**config.mk**
```make
export PLATFORM = ihp-sg13g2
export DESIGN_NAME = ramp_generator_flat
export DESIGN_NICKNAME = d
export VERILOG_FILES = /design/src/rtl/ramp_generator_pkg.sv /design/src/rtl/ramp_generator_if.sv /design/src/rtl/ramp_generator_sync_2ff.sv /design/src/rtl/ramp_generator.sv /design/src/flat_wrapper.sv
export SDC_FILE = /design/constraint.sdc
export NUM_CORES = 1
export LEC_CHECK = 0
export BUFFER_PORTS_ARGS = -buffer_cell sg13g2_buf_2
export CAP_MARGIN = 15
export CORE_AREA = 24 24 87 90
export DETAILED_ROUTE_END_ITERATION = 8
export DIE_AREA = 0 0 111 114
export PLACE_DENSITY = 0.68
export SETUP_SLACK_MARGIN = 0.02
export SYNTH_ARGS = -nofsm -noshare
export SYNTH_HDL_FRONTEND = slang
export SYNTH_SLANG_ARGS = --single-unit
```
**constraint.sdc**
```tcl
create_clock -name clk -period 2.1 [get_ports clk]
set_clock_uncertainty 0.2 [all_clocks]
set_input_delay 0.42 -clock clk [delete_from_list [all_inputs] [get_ports clk]]
set_output_delay 0.42 -clock clk [all_outputs]
set_load 0.02 [all_outputs]
```
**src/rtl/ramp_generator_pkg.sv**
```systemverilog
// Shared types and constants for the single-slope ramp sequencer (package ramp_pkg).
package ramp_pkg;

  typedef enum logic [1:0] {
    IDLE  = 2'd0,
    TRACK = 2'd1,
    RAMP  = 2'd2,
    DONE  = 2'd3
  } state_e;

  localparam int DEF_WIDTH         = 8;
  localparam int DEF_STEP_WIDTH    = 4;
  localparam int DEF_SETTLE_CYCLES = 4;

  // Full-scale DAC code for a given code width (2^width - 1).
  function automatic logic [31:0] max_code(input int unsigned width);
    max_code = (32'd1 << width) - 32'd1;
  endfunction

endpackage

```
**src/rtl/ramp_generator_if.sv**
```systemverilog
// Conversion control and ramp outputs between the sequencer (slave) and its controller (master).
interface ramp_generator_if
  import ramp_pkg::*;
#(
  parameter int WIDTH      = DEF_WIDTH,
  parameter int STEP_WIDTH = DEF_STEP_WIDTH
) ();

  logic                  start;
  logic [STEP_WIDTH-1:0] step;
  logic                  comp_out;
  logic [WIDTH-1:0]      dac_code;
  logic                  sh_en;
  logic                  ramp_sync;
  logic                  busy;
  logic                  done;

  modport master (
    output start, step, comp_out,
    input  dac_code, sh_en, ramp_sync, busy, done
  );

  modport slave (
    input  start, step, comp_out,
    output dac_code, sh_en, ramp_sync, busy, done
  );

endinterface

```
**src/rtl/ramp_generator_sync_2ff.sv**
```systemverilog
// Two-flop synchronizer for the asynchronous comparator output; async active-high reset to 0.
module sync_2ff (
  input  logic clk,
  input  logic rst,
  input  logic d,
  output logic q
);

  logic meta_q;
  logic sync_q;

  // Metastability chain: raw input is visible at q two edges after it changes.
  always_ff @(posedge clk or posedge rst) begin
    if (rst) begin
      meta_q <= 1'b0;
      sync_q <= 1'b0;
    end else begin
      meta_q <= d;
      sync_q <= meta_q;
    end
  end

  assign q = sync_q;

endmodule

```
**src/rtl/ramp_generator.sv**
```systemverilog
// Reference-ramp sequencer: IDLE -> TRACK (sample-and-hold) -> RAMP (DAC steps) -> DONE.
// Optional comparator early stop is compiled in with `define RAMP_EARLY_STOP_EN.
module ramp_generator
  import ramp_pkg::*;
#(
  parameter int WIDTH         = DEF_WIDTH,
  parameter int STEP_WIDTH    = DEF_STEP_WIDTH,
  parameter int SETTLE_CYCLES = DEF_SETTLE_CYCLES
) (
  input logic             clk,
  input logic             rst,
  ramp_generator_if.slave bus
);

  localparam int SUM_W = WIDTH + 1;
  localparam int CNT_W = (SETTLE_CYCLES > 1) ? $clog2(SETTLE_CYCLES) : 1;

  localparam logic [SUM_W-1:0]      MAX_SUM     = SUM_W'(max_code(WIDTH));
  localparam logic [WIDTH-1:0]      MAX_DAC     = WIDTH'(max_code(WIDTH));
  localparam logic [WIDTH-1:0]      ZERO_DAC    = {WIDTH{1'b0}};
  localparam logic [STEP_WIDTH-1:0] ZERO_STEP   = {STEP_WIDTH{1'b0}};
  localparam logic [STEP_WIDTH-1:0] ONE_STEP    = STEP_WIDTH'(1);
  localparam logic [CNT_W-1:0]      SETTLE_LOAD = CNT_W'(SETTLE_CYCLES - 1);
  localparam logic [CNT_W-1:0]      ZERO_CNT    = {CNT_W{1'b0}};
  localparam logic [CNT_W-1:0]      ONE_CNT     = CNT_W'(1);

  state_e                state_q, state_d;
  logic [WIDTH-1:0]      dac_code_q, dac_code_d;
  logic [STEP_WIDTH-1:0] step_q, step_d;
  logic [CNT_W-1:0]      cnt_q, cnt_d;
  logic                  sh_en_q, sh_en_d;
  logic                  ramp_sync_q, ramp_sync_d;
  logic                  busy_q, busy_d;
  logic                  done_q, done_d;

  logic [SUM_W-1:0]      sum_s;
  logic                  early_stop_s;

`ifdef RAMP_EARLY_STOP_EN
  logic comp_sync_s;
  logic comp_prev_q, comp_prev_d;

  sync_2ff u_comp_sync (
    .clk (clk),
    .rst (rst),
    .d   (bus.comp_out),
    .q   (comp_sync_s)
  );

  assign comp_prev_d = comp_sync_s;

  // Previous synchronized comparator level for rising-edge detection.
  always_ff @(posedge clk or posedge rst) begin
    if (rst) begin
      comp_prev_q <= 1'b0;
    end else begin
      comp_prev_q <= comp_prev_d;
    end
  end

  assign early_stop_s = comp_sync_s & ~comp_prev_q;
`else
  assign early_stop_s = 1'b0;
`endif

  // Compare in WIDTH+1 bits so an overshooting step saturates instead of wrapping.
  assign sum_s = {1'b0, dac_code_q} + SUM_W'(step_q);

  // Next-state and next-output logic; outputs are derived from the next state so they stay registered.
  always_comb begin
    state_d     = state_q;
    dac_code_d  = dac_code_q;
    step_d      = step_q;
    cnt_d       = cnt_q;
    ramp_sync_d = 1'b0;
    case (state_q)
      IDLE: begin
        dac_code_d = ZERO_DAC;
        if (bus.start) begin
          state_d = TRACK;
          step_d  = (bus.step == ZERO_STEP) ? ONE_STEP : bus.step;
          cnt_d   = SETTLE_LOAD;
        end else begin
          state_d = IDLE;
        end
      end
      TRACK: begin
        dac_code_d = ZERO_DAC;
        if (cnt_q == ZERO_CNT) begin
          state_d     = RAMP;
          ramp_sync_d = 1'b1;
        end else begin
          cnt_d = cnt_q - ONE_CNT;
        end
      end
      RAMP: begin
        if (early_stop_s || (dac_code_q == MAX_DAC)) begin
          state_d    = DONE;
          dac_code_d = ZERO_DAC;
        end else if (sum_s > MAX_SUM) begin
          dac_code_d = MAX_DAC;
        end else begin
          dac_code_d = sum_s[WIDTH-1:0];
        end
      end
      DONE: begin
        state_d    = IDLE;
        dac_code_d = ZERO_DAC;
      end
      default: begin
        state_d    = IDLE;
        dac_code_d = ZERO_DAC;
      end
    endcase
    sh_en_d = (state_d == TRACK);
    busy_d  = (state_d != IDLE);
    done_d  = (state_d == DONE);
  end

  // State and output registers.
  always_ff @(posedge clk or posedge rst) begin
    if (rst) begin
      state_q     <= IDLE;
      dac_code_q  <= ZERO_DAC;
      step_q      <= ZERO_STEP;
      cnt_q       <= ZERO_CNT;
      sh_en_q     <= 1'b0;
      ramp_sync_q <= 1'b0;
      busy_q      <= 1'b0;
      done_q      <= 1'b0;
    end else begin
      state_q     <= state_d;
      dac_code_q  <= dac_code_d;
      step_q      <= step_d;
      cnt_q       <= cnt_d;
      sh_en_q     <= sh_en_d;
      ramp_sync_q <= ramp_sync_d;
      busy_q      <= busy_d;
      done_q      <= done_d;
    end
  end

  assign bus.dac_code  = dac_code_q;
  assign bus.sh_en     = sh_en_q;
  assign bus.ramp_sync = ramp_sync_q;
  assign bus.busy      = busy_q;
  assign bus.done      = done_q;

endmodule
```
**src/flat_wrapper.sv**
```systemverilog
// flat-port wrapper written by rule: the top's interface ports become plain ports
module ramp_generator_flat import ramp_pkg::*;
#(
  parameter int WIDTH         = DEF_WIDTH,
  parameter int STEP_WIDTH    = DEF_STEP_WIDTH,
  parameter int SETTLE_CYCLES = DEF_SETTLE_CYCLES
)
  (clk, rst, bus_start, bus_step, bus_comp_out, bus_dac_code, bus_sh_en, bus_ramp_sync, bus_busy, bus_done);
  ramp_generator_if #(.WIDTH(WIDTH), .STEP_WIDTH(STEP_WIDTH)) bus_i ();
  input logic clk;
  input logic rst;
  input wire logic [$bits(bus_i.start)-1:0] bus_start;
  input wire logic [$bits(bus_i.step)-1:0] bus_step;
  input wire logic [$bits(bus_i.comp_out)-1:0] bus_comp_out;
  output wire logic [$bits(bus_i.dac_code)-1:0] bus_dac_code;
  output wire logic [$bits(bus_i.sh_en)-1:0] bus_sh_en;
  output wire logic [$bits(bus_i.ramp_sync)-1:0] bus_ramp_sync;
  output wire logic [$bits(bus_i.busy)-1:0] bus_busy;
  output wire logic [$bits(bus_i.done)-1:0] bus_done;
  assign bus_i.start = bus_start;
  assign bus_i.step = bus_step;
  assign bus_i.comp_out = bus_comp_out;
  assign bus_dac_code = bus_i.dac_code;
  assign bus_sh_en = bus_i.sh_en;
  assign bus_ramp_sync = bus_i.ramp_sync;
  assign bus_busy = bus_i.busy;
  assign bus_done = bus_i.done;
  ramp_generator #(.WIDTH(WIDTH), .STEP_WIDTH(STEP_WIDTH), .SETTLE_CYCLES(SETTLE_CYCLES)) u_core (.clk(clk), .rst(rst), .bus(bus_i));
endmodule
```
# Yosys cells after proc, flatten, opt, wreduce, memory -nomap -nowiden
# Cells that the tools add are included.
[totals] register_bits=20 latch_bits=0 ram_bits=0 romBits=0 in_bits=8 output_inout_bits=12 wordCells=40 mem_count=0
[classes] add_sub_neg=2 n_mul=0 div=0 order_cmp=1 n_eq_ne=8 shifts=0 muxes=13 n_bitwise=0 reduce_logical=8
[ops] cell="$mux W8" n=2
[ops] cell="$pmux W8 S2" n=1
[ops] cell="$add A8 B4 Y9" n=1
[ops] cell="$gt A9 B8 Y1 const B" n=1
[ops] cell="$eq A8 B8 Y1 const B" n=1
[ops] cell="$mux W2" n=4
[ops] cell="$pmux W2 S4" n=1
[ops] cell="$eq A2 B2 Y1 const B" n=3
[ops] cell="$eq A2 B1 Y1 const B" n=2
[ops] cell="$logic_not A2 Y1" n=2
[ops] cell="$logic_not A4 Y1" n=1
[ops] cell="$mux W4" n=1
[ops] cell="$ne A2 B2 Y1 const B" n=2
[ops] cell="$pmux W2 S2" n=1
[ops] cell="$reduce_bool A2 Y1" n=2
[ops] cell="$mux W1" n=3
[ops] cell="$reduce_and A3 Y1" n=1
[ops] cell="$reduce_or A3 Y1" n=1
[ops] cell="$reduce_and A2 Y1" n=1
[ops] cell="$sub A2 B1 Y2 const B" n=1

# Depth between registers and ports, before layout
# Gate-level depths: netlist of the first run.
[logic_depth] word_depth=5 ltp_mapped=5 ltp_nobuf=4

# Least setup slack after synthesis of the first run
# OpenSTA, ideal clock, no wires.
[synth_timing] path_type="register -> register" startpoint="reg u_core.dac_code_q[0], in the netlist u_core.bus.dac_code[0]" endpoint="reg u_core.dac_code_q[3], in the netlist u_core.bus.dac_code[3]" setup_time_ns=0.134 arrival_time_ns=0.959 slack_ns=0.807 stages_incl_launch_ff=6 synth_period_minus_slack_ns=1.293 path_cell_list="dfrbpq_1 nand3_1 a221oi_1 buf_2 mux2_1 nor4_2"
[synth_via] elab_chain_cells=5 word_cells_on_any_way=6 classes_between="add/sub (1); order compare (1); eq/ne (1); mux (3)"
[synth_lines] item="start: declaration" line_no="ramp_generator.sv:28" text="logic [WIDTH-1:0] dac_code_q, dac_code_d;"
[synth_lines] item="start signal: assignment" line_no="ramp_generator.sv:133" text="dac_code_q <= dac_code_d;"
[synth_lines] item="$add A8 B4 Y9" line_no="ramp_generator.sv:67" text="assign sum_s = {1'b0, dac_code_q} + SUM_W'(step_q);"
[synth_lines] item="$gt A9 B8 Y1" line_no="ramp_generator.sv:100" text="end else if (sum_s > MAX_SUM) begin"
[synth_lines] item="$mux W8" line_no="ramp_generator.sv:100"
[synth_lines] item="$mux W8 (*)" line_no="ramp_generator.sv:97" text="if (early_stop_s || (dac_code_q == MAX_DAC)) begin"
[synth_lines] item="$pmux W8 S2 (*)" line_no="ramp_generator.sv:76" text="case (state_q)"
[synth_lines] item="named net u_core.dac_code_d[3]" line_no="ramp_generator.sv:28"
# The timed path passes the listed nets; every way through them passes the cells marked *.
# A chain may end at the register's enable or synchronous reset.

# Worst setup path in the final report of the first run
[layout_timing] startpoint="reg u_core.dac_code_q[0], in the netlist u_core.bus.dac_code[0]" endpoint="reg u_core.dac_code_q[6], in the netlist u_core.bus.dac_code[6]"
# The elaborated chain is that of the path after synthesis.

==> flow_summary.toml, run 1 <==
[power_and_ir_drop]
ir_drop_mv = 4.16
p_int_mw = 0.826
powerDensity_nw_per_um2 = 544
swShare_pct = 25.3
pwr-share-comb_pct = 23.0
power.switching_mw = 0.280
seq_power_share_pct = 66.2
clockPowerShare_pct = 10.7
cellLeakagePower_nw = 118

[clock_network]
clockRootBuffer = "buf_2"
path_clk_slew_ns = 0.05
post_cts_resized = 0
cts_setup_buffers = 0
numClockSinks = 20
clk_latency_ns = 0.19
cts_buffers = 5
cts_hold_buf = 0
cts.htree.levels = 2
clk_path_buf_depth = 2
cts_tree = "done"

[synthesis]
syn-num-nets = 115
syn_inst = 107
synth.distinct_cells = 21
synth_comb_area_leader = "simple AND/OR/NAND/NOR gates"
ys_seq_area_share_pct = 53.6
netlist_area_um2 = 1830
synth_xor_area_share_pct = 3.97
synth_top_area_share_pct = 53.6
netlist_top_cells_area = "dfrbpq_1 (54%), o21ai_1 (6.9%), a21oi_1 (4.5%), nor2_1 (4.4%), a221oi_1 (3.2%)"
postSynthAreaPerCell_um2 = 17.1
synth_top_area_cell = "dfrbpq_1"
yosys.area_share.simple_pct = 20.4
synth_warnings = 1
synth.area.mux_share_pct = 2.98
ys_ff_latch = 20
synth_compound_area_share_pct = 14.6

[critical_path]
end_kind = "flip-flop"
crit_path_max_incr_delay_ns = 0.35
path_common_cell = "a221oi_1"
worst-setup-path-type = "flip-flop to flip-flop"
path_max_fanout = 6
crit_chain = "nand3_1 > a221oi_1 > buf_1 > o21ai_1 > a221oi_1"
rr_worst_depth = 5
cpMaxStageDelayCell = "a221oi_1"
cp.depth = 5
cp_top_family = "compound AO/OA/AOI/OAI gates"
cp_data_required_time_ns = 1.95
startpoint_type = "flip-flop"
cp_num_buf_inv = 1
worstPathArrival_ns = 1.34

[sta]
fin_crit_sh_pct = 71.3
finalCriticalPeriod_ns = 1.50
maxSlewHeadroom_pct = 82.4
setup_viol = 0
rsz0062_at_grt = "no"
drv_fanout = 0
finalHoldViolCount = 0
final.setup.tns_ns = 0
worst_pin_slew_ns = 0.440
final_max_slew_viol_count = 0
fmax_mhz = 668
hold_slack_ns = 0.135
setup_ws_ns = 0.603

[layout]
final_util_pct = 53.4
synthToLayoutAreaGrowth_pct = 11.1
fin_nets = 140
fillers = 223
n_antenna_cell = 0
drive_gt1_share_pct = 20.0

[global_route]
grt_use_total_pct = 3.65
grt_start_max_net_pins = 9
grt_first_pass_wirelength_um = 4900
antenna_found_initial = 0
gr-total-overflow = 0
first_global_vias = 803

[routing]
wl_metal2_um = 1620
routedWlPerCell_um = 23.3
wl_metal3_um = 1390
vias = 793
via_per_inst = 6.10
metal4_length_um = 22
drt_iter0_markers = 51
ant_nets = 0
top_layer_used = "Metal4"
remaining_drc_errors = 0
dr.pass1.iters = 4
drt-total-wl_um = 3030

[die]
pin_count = 20
core-area_um2 = 3800
initial_core_util_pct = 48.1
num_rows = 16
die_y_um = 114
taps = 0
die_w_um = 111
die-area_um2 = 12700

[place]
dp_hpwl_um = 2400
post-place-ws_ns = 0.622
place_congestion = 0.501
port_buffers = 18

[run_status]
status = "finished clean"

[flow_run]
drv_cap = 0

[worst_hold_path]
min_delay_path_depth = 1
worstHoldPathType = "flip-flop to flip-flop"
[synth_stat cells]
master    number
nor3_1         5
inv_1         10
nand2b_1       2
nor3_2         1
a221oi_1       4
nand3_1        1
mux2_1         3
dfrbpq_1      20
nor2b_1        1
nand2_1        4
and2_1         3
nand4_1        2
nor4_2         2
o21ai_1       14
nor2_1        11
or2_1          5
and4_1         2
xor2_1         1
buf_2          3
xnor2_1        4
a21oi_1        9
[worst paths after layout]
path                                              from                     end  slack, ns
worst max-delay path            u_core.bus.dac_code[0]  u_core.bus.dac_code[6]       0.60
max in group asynchronous                          rst        u_core.step_q[0]       1.05
worst min-delay path                   u_core.cnt_q[0]         u_core.cnt_q[0]       0.13
min in group asynchronous                          rst       u_core.state_q[0]       0.36
worst max register to register  u_core.bus.dac_code[0]  u_core.bus.dac_code[6]       0.60
worst min register to register         u_core.cnt_q[0]         u_core.cnt_q[0]       0.13
[sequential cells by signal (all words and copies together), names as in the netlist]
| signal | count |
|---|---|
| u_core.bus.dac_code | 8 |
| u_core.step_q | 4 |
| u_core.cnt_q | 2 |
| u_core.state_q | 2 |
| u_core.bus.busy | 1 |
| u_core.bus.done | 1 |
| u_core.bus.ramp_sync | 1 |
| u_core.bus.sh_en | 1 |
[placed cells by master, fill, tap and decap left out]
cell type   n
buf_2      23
dfrbpq_1   20
o21ai_1    14
nor2_1     11
inv_1      10
a21oi_1     9
or2_1       5
nor3_1      5
nand2_1     4
a221oi_1    4
xnor2_1     4
and2_1      3
mux2_1      3
buf_1       3
nand4_1     2
nor4_2      2
nand2b_1    2
and4_1      2
nor3_2      1
nor2b_1     1
nand3_1     1
xor2_1      1
[metal layers]
metal | vias to the layer above | GRT usage, %
Metal5 | - | 0
Metal4 | 0 | 0
Metal3 | 10 | 6.39
Metal2 | 348 | 8.45
Metal1 | 435 | -
[worst register-to-register path, stage delays in order, from the launching register on]
cell and delay (ns):
dfrbpq_1 0.25, nand3_1 0.12, a221oi_1 0.35, buf_1 0.20, o21ai_1 0.08, a221oi_1 0.15
[through the flow]
stage	power (mW)	cells	instance area, µm²
2_1_floorplan	0.919	107	1830
3_3_place_gp	0.989	125	1990
3_5_place_dp	0.999	125	1990
4_1_cts	1.11	130	2030
5_1_grt	1.17	130	2030
6_report	1.11	130	2030
[cell families after synthesis]
logic type,Yosys count
flops,20
mux,3
xor+xnor,5
compound gates,27
buf+inv,13
simple gates,39
[power by group through the flow]
stage / clock (mW) / sequential (mW) / combinational [mW]
finish: 0.119 / 0.732 / 0.255
global route: 0.142 / 0.745 / 0.288
CTS: 0.124 / 0.732 / 0.259
detailed placement: 0 / 0.740 / 0.258
global placement: 0 / 0.738 / 0.250
floorplan: 0 / 0.746 / 0.172
[area by class of cell]
class | instances | area [µm²] | area share (%)
sequential | 20 | 980 | 48.2
inverter | 10 | 54.4 | 2.68
timing repair buffer | 21 | 185 | 9.11
multi-input combinational | 74 | 767 | 37.8
clock buffer | 5 | 45.4 | 2.23
Note: power is estimated with default switching activity, not from simulation.
==> run 2, diff against run 1 <==
--- a/config.mk
+++ b/config.mk
@@ -5,12 +5,13 @@
 export SDC_FILE = /design/constraint.sdc
 export NUM_CORES = 1
 export LEC_CHECK = 0
+export ABC_AREA = 1
 export BUFFER_PORTS_ARGS = -buffer_cell sg13g2_buf_2
 export CAP_MARGIN = 15
 export CORE_AREA = 24 24 87 90
 export DETAILED_ROUTE_END_ITERATION = 8
 export DIE_AREA = 0 0 111 114
-export PLACE_DENSITY = 0.68
+export PLACE_DENSITY = 0.66
 export SETUP_SLACK_MARGIN = 0.02
 export SYNTH_ARGS = -nofsm -noshare
 export SYNTH_HDL_FRONTEND = slang
==> constraint.sdc (replaced) <==
create_clock -name clk -period 1.3 [get_ports clk]
set_clock_uncertainty 0.2 [all_clocks]
set_input_delay 0.26 -clock clk [delete_from_list [all_inputs] [get_ports clk]]
set_output_delay 0.26 -clock clk [all_outputs]
set_load 0.02 [all_outputs]
==> run 2 against run 1 <==
Net effect:
- die area stayed put
- global-route usage is 0.21 points lower
- clock-buffer cell count stayed put
- first-iteration DRC count is 20% higher
- synthesized cell count is 11% lower
- non-clock buffer count is 10 higher
- critical path type unchanged
- critical endpoint unchanged
==> flow_summary.toml, run 2 <==
[layout]
layout_common_cells = "buf_2 (23), dfrbpq_1 (17), nand2_1 (15), inv_1 (11), buf_1 (11)"
synthToLayoutAreaGrowth_pct = 19.9
n_antenna_cell = 0
largest_reg_flops = 8
layout_commonest_cell = "buf_2"
final_cells = 130
fin_nets = 140
stdcell_area_um2 = 1980
drive_gt1_share_pct = 26.9
final_util_pct = 52.0

[routing]
drt_iter0_markers = 61
via_per_inst = 5.17
wl_metal3_um = 1150
metal4_length_um = 79
vias = 672
dr.pass1.iters = 4
wl_metal2_um = 1560
ant_nets = 0
drt-total-wl_um = 2780
routedWlPerCell_um = 21.4
remaining_drc_errors = 0

[synthesis]
synth_top_area_share_pct = 59.4
syn-num-nets = 103
syn_inst = 95
yosysMostFrequentCell = "dfrbpq_1"
ys_ff_latch = 20
synth_common_cells = "dfrbpq_1 (20), nand2_1 (15), inv_1 (11), nor2_1 (11), a21oi_1 (7)"
synth_top_area_cell = "dfrbpq_1"
synth_warnings = 1
ys.flop_type = "dfrbpq_1"
ys_seq_area_share_pct = 59.4
postSynthAreaPerCell_um2 = 17.4
synth.distinct_cells = 16
netlist_area_um2 = 1650
netlist_top_cells_area = "dfrbpq_1 (59%), nand2_1 (6.6%), nor2_1 (4.8%), a21oi_1 (3.9%), inv_1 (3.6%)"

[critical_path]
cpMaxStageDelayCell = "dfrbpq_1"
cp_data_required_time_ns = 1.19
end_kind = "flip-flop"
rr_worst_depth = 9
reg2reg_setup_slack_ns = 0.07
worstPathArrival_ns = 1.12
cp_num_buf_inv = 0
crit_path_max_incr_delay_ns = 0.20
startpoint_type = "flip-flop"
r2r-end = "u_core.bus.dac_code[6]"
path_common_cell = "nand2_2"
cp_top_family = "simple AND/OR/NAND/NOR gates"
crit_chain = "nand2_2 > o21ai_1 > nand2_1 > nand2_2 > nand2_2 > nand2_2 > nand4_1 > nor2_1 > nor2_1"
path_max_fanout = 5
worst-setup-path-type = "flip-flop to flip-flop"
worstReg2RegStart = "u_core.step_q[0]"

[sta]
drv_fanout = 0
worst_pin_slew_ns = 0.163
finalCriticalPeriod_ns = 1.23
setup_viol = 0
finalHoldViolCount = 0
fin_crit_sh_pct = 94.3
hold_slack_ns = 0.0542
maxSlewHeadroom_pct = 93.5
final.setup.tns_ns = 0
final_max_slew_viol_count = 0
setup_ws_ns = 0.0743
rsz0062_at_grt = "yes"
fmax_mhz = 816

[worst_hold_path]
min_delay_path_depth = 2
hold_end = "u_core.step_q[1]"
min_from = "bus_step[1]"
worstHoldPathType = "primary input to flip-flop"

[clock_network]
path_clk_slew_ns = 0.06
cts_hold_buf = 0
numClockSinks = 20
cts_tree = "done"
clk_latency_ns = 0.20
cts_buffers = 5
clockRootBuffer = "buf_2"
clk_path_buf_depth = 2
cts.htree.levels = 2

[power_and_ir_drop]
powerDensity_nw_per_um2 = 526
ir_drop_mv = 4.15
power_mw = 1.04
cellLeakagePower_nw = 123

[die]
taps = 0
core-area_um2 = 3800
die_w_um = 111
num_rows = 16
pin_count = 20
die-area_um2 = 12700
initial_core_util_pct = 43.4
die_y_um = 114

[place]
place_congestion = 0.488
post-place-ws_ns = 0.0619
postPlaceCellArea_um2 = 1890
dp.cells = 120
port_buffers = 18
dp_hpwl_um = 2160

[flow_run]
drv_cap = 0

[global_route]
antenna_found_initial = 0
first_global_vias = 741
grt_use_total_pct = 3.43
grt_start_max_net_pins = 9
grt_first_pass_wirelength_um = 4440
gr-total-overflow = 0

[run_status]
status = "finished clean"
## run 2: cell count changes in the layout (fill, tap and decap cells not counted), sizes merged, moves of 4 or more
cell | previous run | this run
o21ai | 14 | 4
a221oi | 4 | 0
nand2 | 4 | 20
or2 | 5 | 0
buf | 26 | 36
## run 2: how the worst max path moves through the flow
stage / startpoint / end / slack, ns / cells after the start
finish: u_core.step_q[0] / u_core.bus.dac_code[6] / 0.07 / 9
floorplan: u_core.bus.dac_code[0] / u_core.bus.dac_code[6] / 0.08 / 9
global route: u_core.step_q[0] / u_core.bus.dac_code[6] / -0.005 / 9
detailed placement: u_core.bus.dac_code[1] / u_core.bus.dac_code[6] / 0.06 / 9
CTS: u_core.bus.dac_code[1] / u_core.bus.dac_code[6] / 0.05 / 9
global placement: u_core.bus.dac_code[1] / u_core.bus.dac_code[5] / 0.11 / 8
## run 2: report_power, final
| part | internal (mW) | switching (mW) | total, mW |
|---|---|---|---|
| combinational | 0.00981 | 0.0106 | 0.0204 |
| clock | 0.0764 | 0.126 | 0.203 |
| sequential | 0.818 | 0 | 0.818 |
## run 2: cell type report
cell class,instances,area [µm²]
Clock buffer,5,45.4
Inverter,11,59.9
Multi-Input combinational cell,63,606
Timing Repair Buffer,31,281
Fill cell,221,1830
Sequential cell,20,985
## run 2: kinds of logic after synthesis
kind of cell | share of synthesized area, %
AND/OR/NAND/NOR | 21.9
multiplexers | 3.30
AO/OA/AOI/OAI | 6.05
flip-flops | 59.4
XOR/XNOR | 5.28
buffers and inverters | 4.07
## run 2: worst register-to-register path, stage delays in order (launching register included)
cell and delay (ns):
dfrbpq_1 0.20, nand2_2 0.06, o21ai_1 0.14, nand2_1 0.09, nand2_2 0.05, nand2_2 0.05
nand2_2 0.05, nand4_1 0.15, nor2_1 0.10, nor2_1 0.04
## run 2: repair_timing
item,CTS,global route
setup buffers,0,5
resized for setup,0,4
setup endpoints to repair,0,7
## run 2: metal layers
metal   part of all wire (%)  vias to the layer above  GRT usage [%]
Metal4                   2.8                        0          0.154
Metal2                    56                      273           8.87
Metal1                     -                      388              -
Metal3                    41                       11           5.23
Metal5                     0                        -              0
==> run 3, diff against run 2 <==
--- a/config.mk
+++ b/config.mk
@@ -11,7 +11,7 @@
 export CORE_AREA = 24 24 87 90
 export DETAILED_ROUTE_END_ITERATION = 8
 export DIE_AREA = 0 0 111 114
-export PLACE_DENSITY = 0.66
+export PLACE_DENSITY = 0.63
 export SETUP_SLACK_MARGIN = 0.02
 export SYNTH_ARGS = -nofsm -noshare
 export SYNTH_HDL_FRONTEND = slang
==> constraint.sdc (replaced) <==
create_clock -name clk -period 1.13 [get_ports clk]
set_clock_uncertainty 0.2 [all_clocks]
set_input_delay 0.226 -clock clk [delete_from_list [all_inputs] [get_ports clk]]
set_output_delay 0.226 -clock clk [all_outputs]
set_load 0.02 [all_outputs]
==> run 3 against run 2 <==
Net effect:
- the run now ends with negative setup slack unresolved
- critical path depth rose by 1
- die area did not move
- design area rose by 8.0%
- clock power rose by 33%
- worst setup slack got worse by 0.16 ns
- first-iteration DRC count rose by 15%
- power rose by 19%
- critical endpoint unchanged
==> flow_summary.toml, run 3 (same netlist as run 2, synthesis figures left out) <==
[die]
pin_count = 20
core-area_um2 = 3800
die_y_um = 114
initial_core_util_pct = 43.4
die-area_um2 = 12700
taps = 0
num_rows = 16
die_w_um = 111

[layout]
layout_common_cells = "buf_1 (26), buf_2 (24), dfrbpq_1 (16), nand2_1 (15), inv_1 (11)"
n_antenna_cell = 0
layout_commonest_cell = "buf_1"
synthToLayoutAreaGrowth_pct = 29.5
largest_reg_flops = 8
fin_nets = 154
drive_gt1_share_pct = 27.2
final_cells = 147

[routing]
ant_nets = 0
drt-total-wl_um = 2930
via_per_inst = 5.16
dr.pass1.iters = 4
remaining_drc_errors = 0
vias = 758
routedWlPerCell_um = 19.9
drt_iter0_markers = 70

[sta]
hold_slack_ns = 0.0351
finalCriticalPeriod_ns = 1.22
setup_viol = 7
drv_fanout = 0
final_max_slew_viol_count = 0
fmax_mhz = 821
rsz0062_at_grt = "yes"
worst_pin_slew_ns = 0.176
fin_crit_sh_pct = 108
maxSlewHeadroom_pct = 93.0
finalHoldViolCount = 0
setup_ws_ns = -0.0877

[place]
dp.cells = 131
post-place-ws_ns = -0.0864
port_buffers = 18
dp_hpwl_um = 2260
place_congestion = 0.496

[clock_network]
cts.htree.levels = 2
cts_tree = "done"
clk_path_buf_depth = 2
numClockSinks = 20
path_clk_slew_ns = 0.06
clk_latency_ns = 0.19
cts_buffers = 5
clockRootBuffer = "buf_2"

[run_status]
status = "finished with violations"
violations = "negative setup slack"

[global_route]
first_global_vias = 773
gr-total-overflow = 0
grt_first_pass_wirelength_um = 4710
antenna_found_initial = 0
grt_use_total_pct = 3.62
grt_start_max_net_pins = 9

[power_and_ir_drop]
cellLeakagePower_nw = 112
ir_drop_mv = 2.60
powerDensity_nw_per_um2 = 578

[critical_path]
worstPathArrival_ns = 1.09
path_common_cell = "nand2_2"
crit_path_max_incr_delay_ns = 0.20
cpMaxStageDelayCell = "dfrbpq_1"
worst-setup-path-type = "flip-flop to flip-flop"
worstReg2RegStart = "u_core.step_q[0]"
startpoint_type = "flip-flop"
rr_worst_depth = 10
crit_start = "u_core.step_q[0]"
cp_data_required_time_ns = 1.00
end_kind = "flip-flop"
cp_num_buf_inv = 0
cp.depth = 10
crit_chain = "nand2_2 > o21ai_1 > nand2_1 > nand2_2 > nand2_2 > nand2_2 > nand3_1 > nand2_1 > nand2b_2 > nor2_2"
cp_top_family = "simple AND/OR/NAND/NOR gates"
path_max_fanout = 5

[worst_hold_path]
worstHoldPathType = "primary input to flip-flop"
min_from = "bus_step[3]"
min_delay_path_depth = 2

[flow_run]
drv_cap = 0
-- run 3: changes by cell type in the layout (fill, tap and decap cells not counted), sizes merged --
cell         change
buf             +16
dlygate4sd3      +1
-- run 3: worst paths after layout --
path / to / slack [ns]
setup / recovery: u_core.bus.dac_code[6] / -0.09
hold / removal: u_core.step_q[3] / 0.04
setup reg to reg: u_core.bus.dac_code[6] / -0.09
hold reg to reg: u_core.cnt_q[1] / 0.11
max in group asynchronous: u_core.bus.dac_code[4] / 0.35
min in group asynchronous: u_core.cnt_q[1] / 0.17
-- run 3: metrics by stage --
stage | util, % | power, mW | area [µm²] | setup TNS [ns]
6_report | 56.2 | 1.23 | 2140 | -0.345
3_5_place_dp | 51.7 | 0.979 | 1970 | -0.493
2_1_floorplan | - | 0.964 | 1650 | -0.0409
5_1_grt | 56.2 | 1.28 | 2140 | -1.18
4_1_cts | 54.7 | 1.24 | 2080 | -0.289
3_3_place_gp | 51.7 | 0.979 | 1970 | -0.246
-- run 3: worst register-to-register path: cells and delay by family, from the launching register on --
| family | cells | stage delay (ns) |
|---|---|---|
| compound gates | 1 | 0.12 |
| flops | 1 | 0.20 |
| simple gates | 9 | 0.59 |
-- run 3: power breakdown --
part | internal (mW) | total [mW] | switching, mW
sequential | 0.939 | 0.939 | 0
clock | 0.118 | 0.269 | 0.152
combinational | 0.0119 | 0.0244 | 0.0125
-- run 3: final cells by class --
class,count,area [µm²]
inverters,11,59.9
repair buffers,45,403
multi-input cells,63,619
fillers,229,1670
flip-flops and latches,20,987
clock buffers,8,67.1
-- run 3: per-layer routing --
layer	wire (µm)	vias to the layer above	track usage, %	part of all wire, %
Metal1	-	421	-	-
Metal5	0	-	0	0
Metal3	1230	9	5.29	42
Metal4	44	0	0	1.5
Metal2	1660	328	9.80	57
-- run 3: timing repair --
| item | CTS | global route |
|---|---|---|
| hold endpoints to repair | 0 | 1 |
| pin swaps | 3 | 8 |
| setup buffers | 6 | 2 |
| gates resized for setup | 1 | 6 |
| hold buffers | 0 | 1 |
| endpoints found under the setup margin | 8 | 12 |
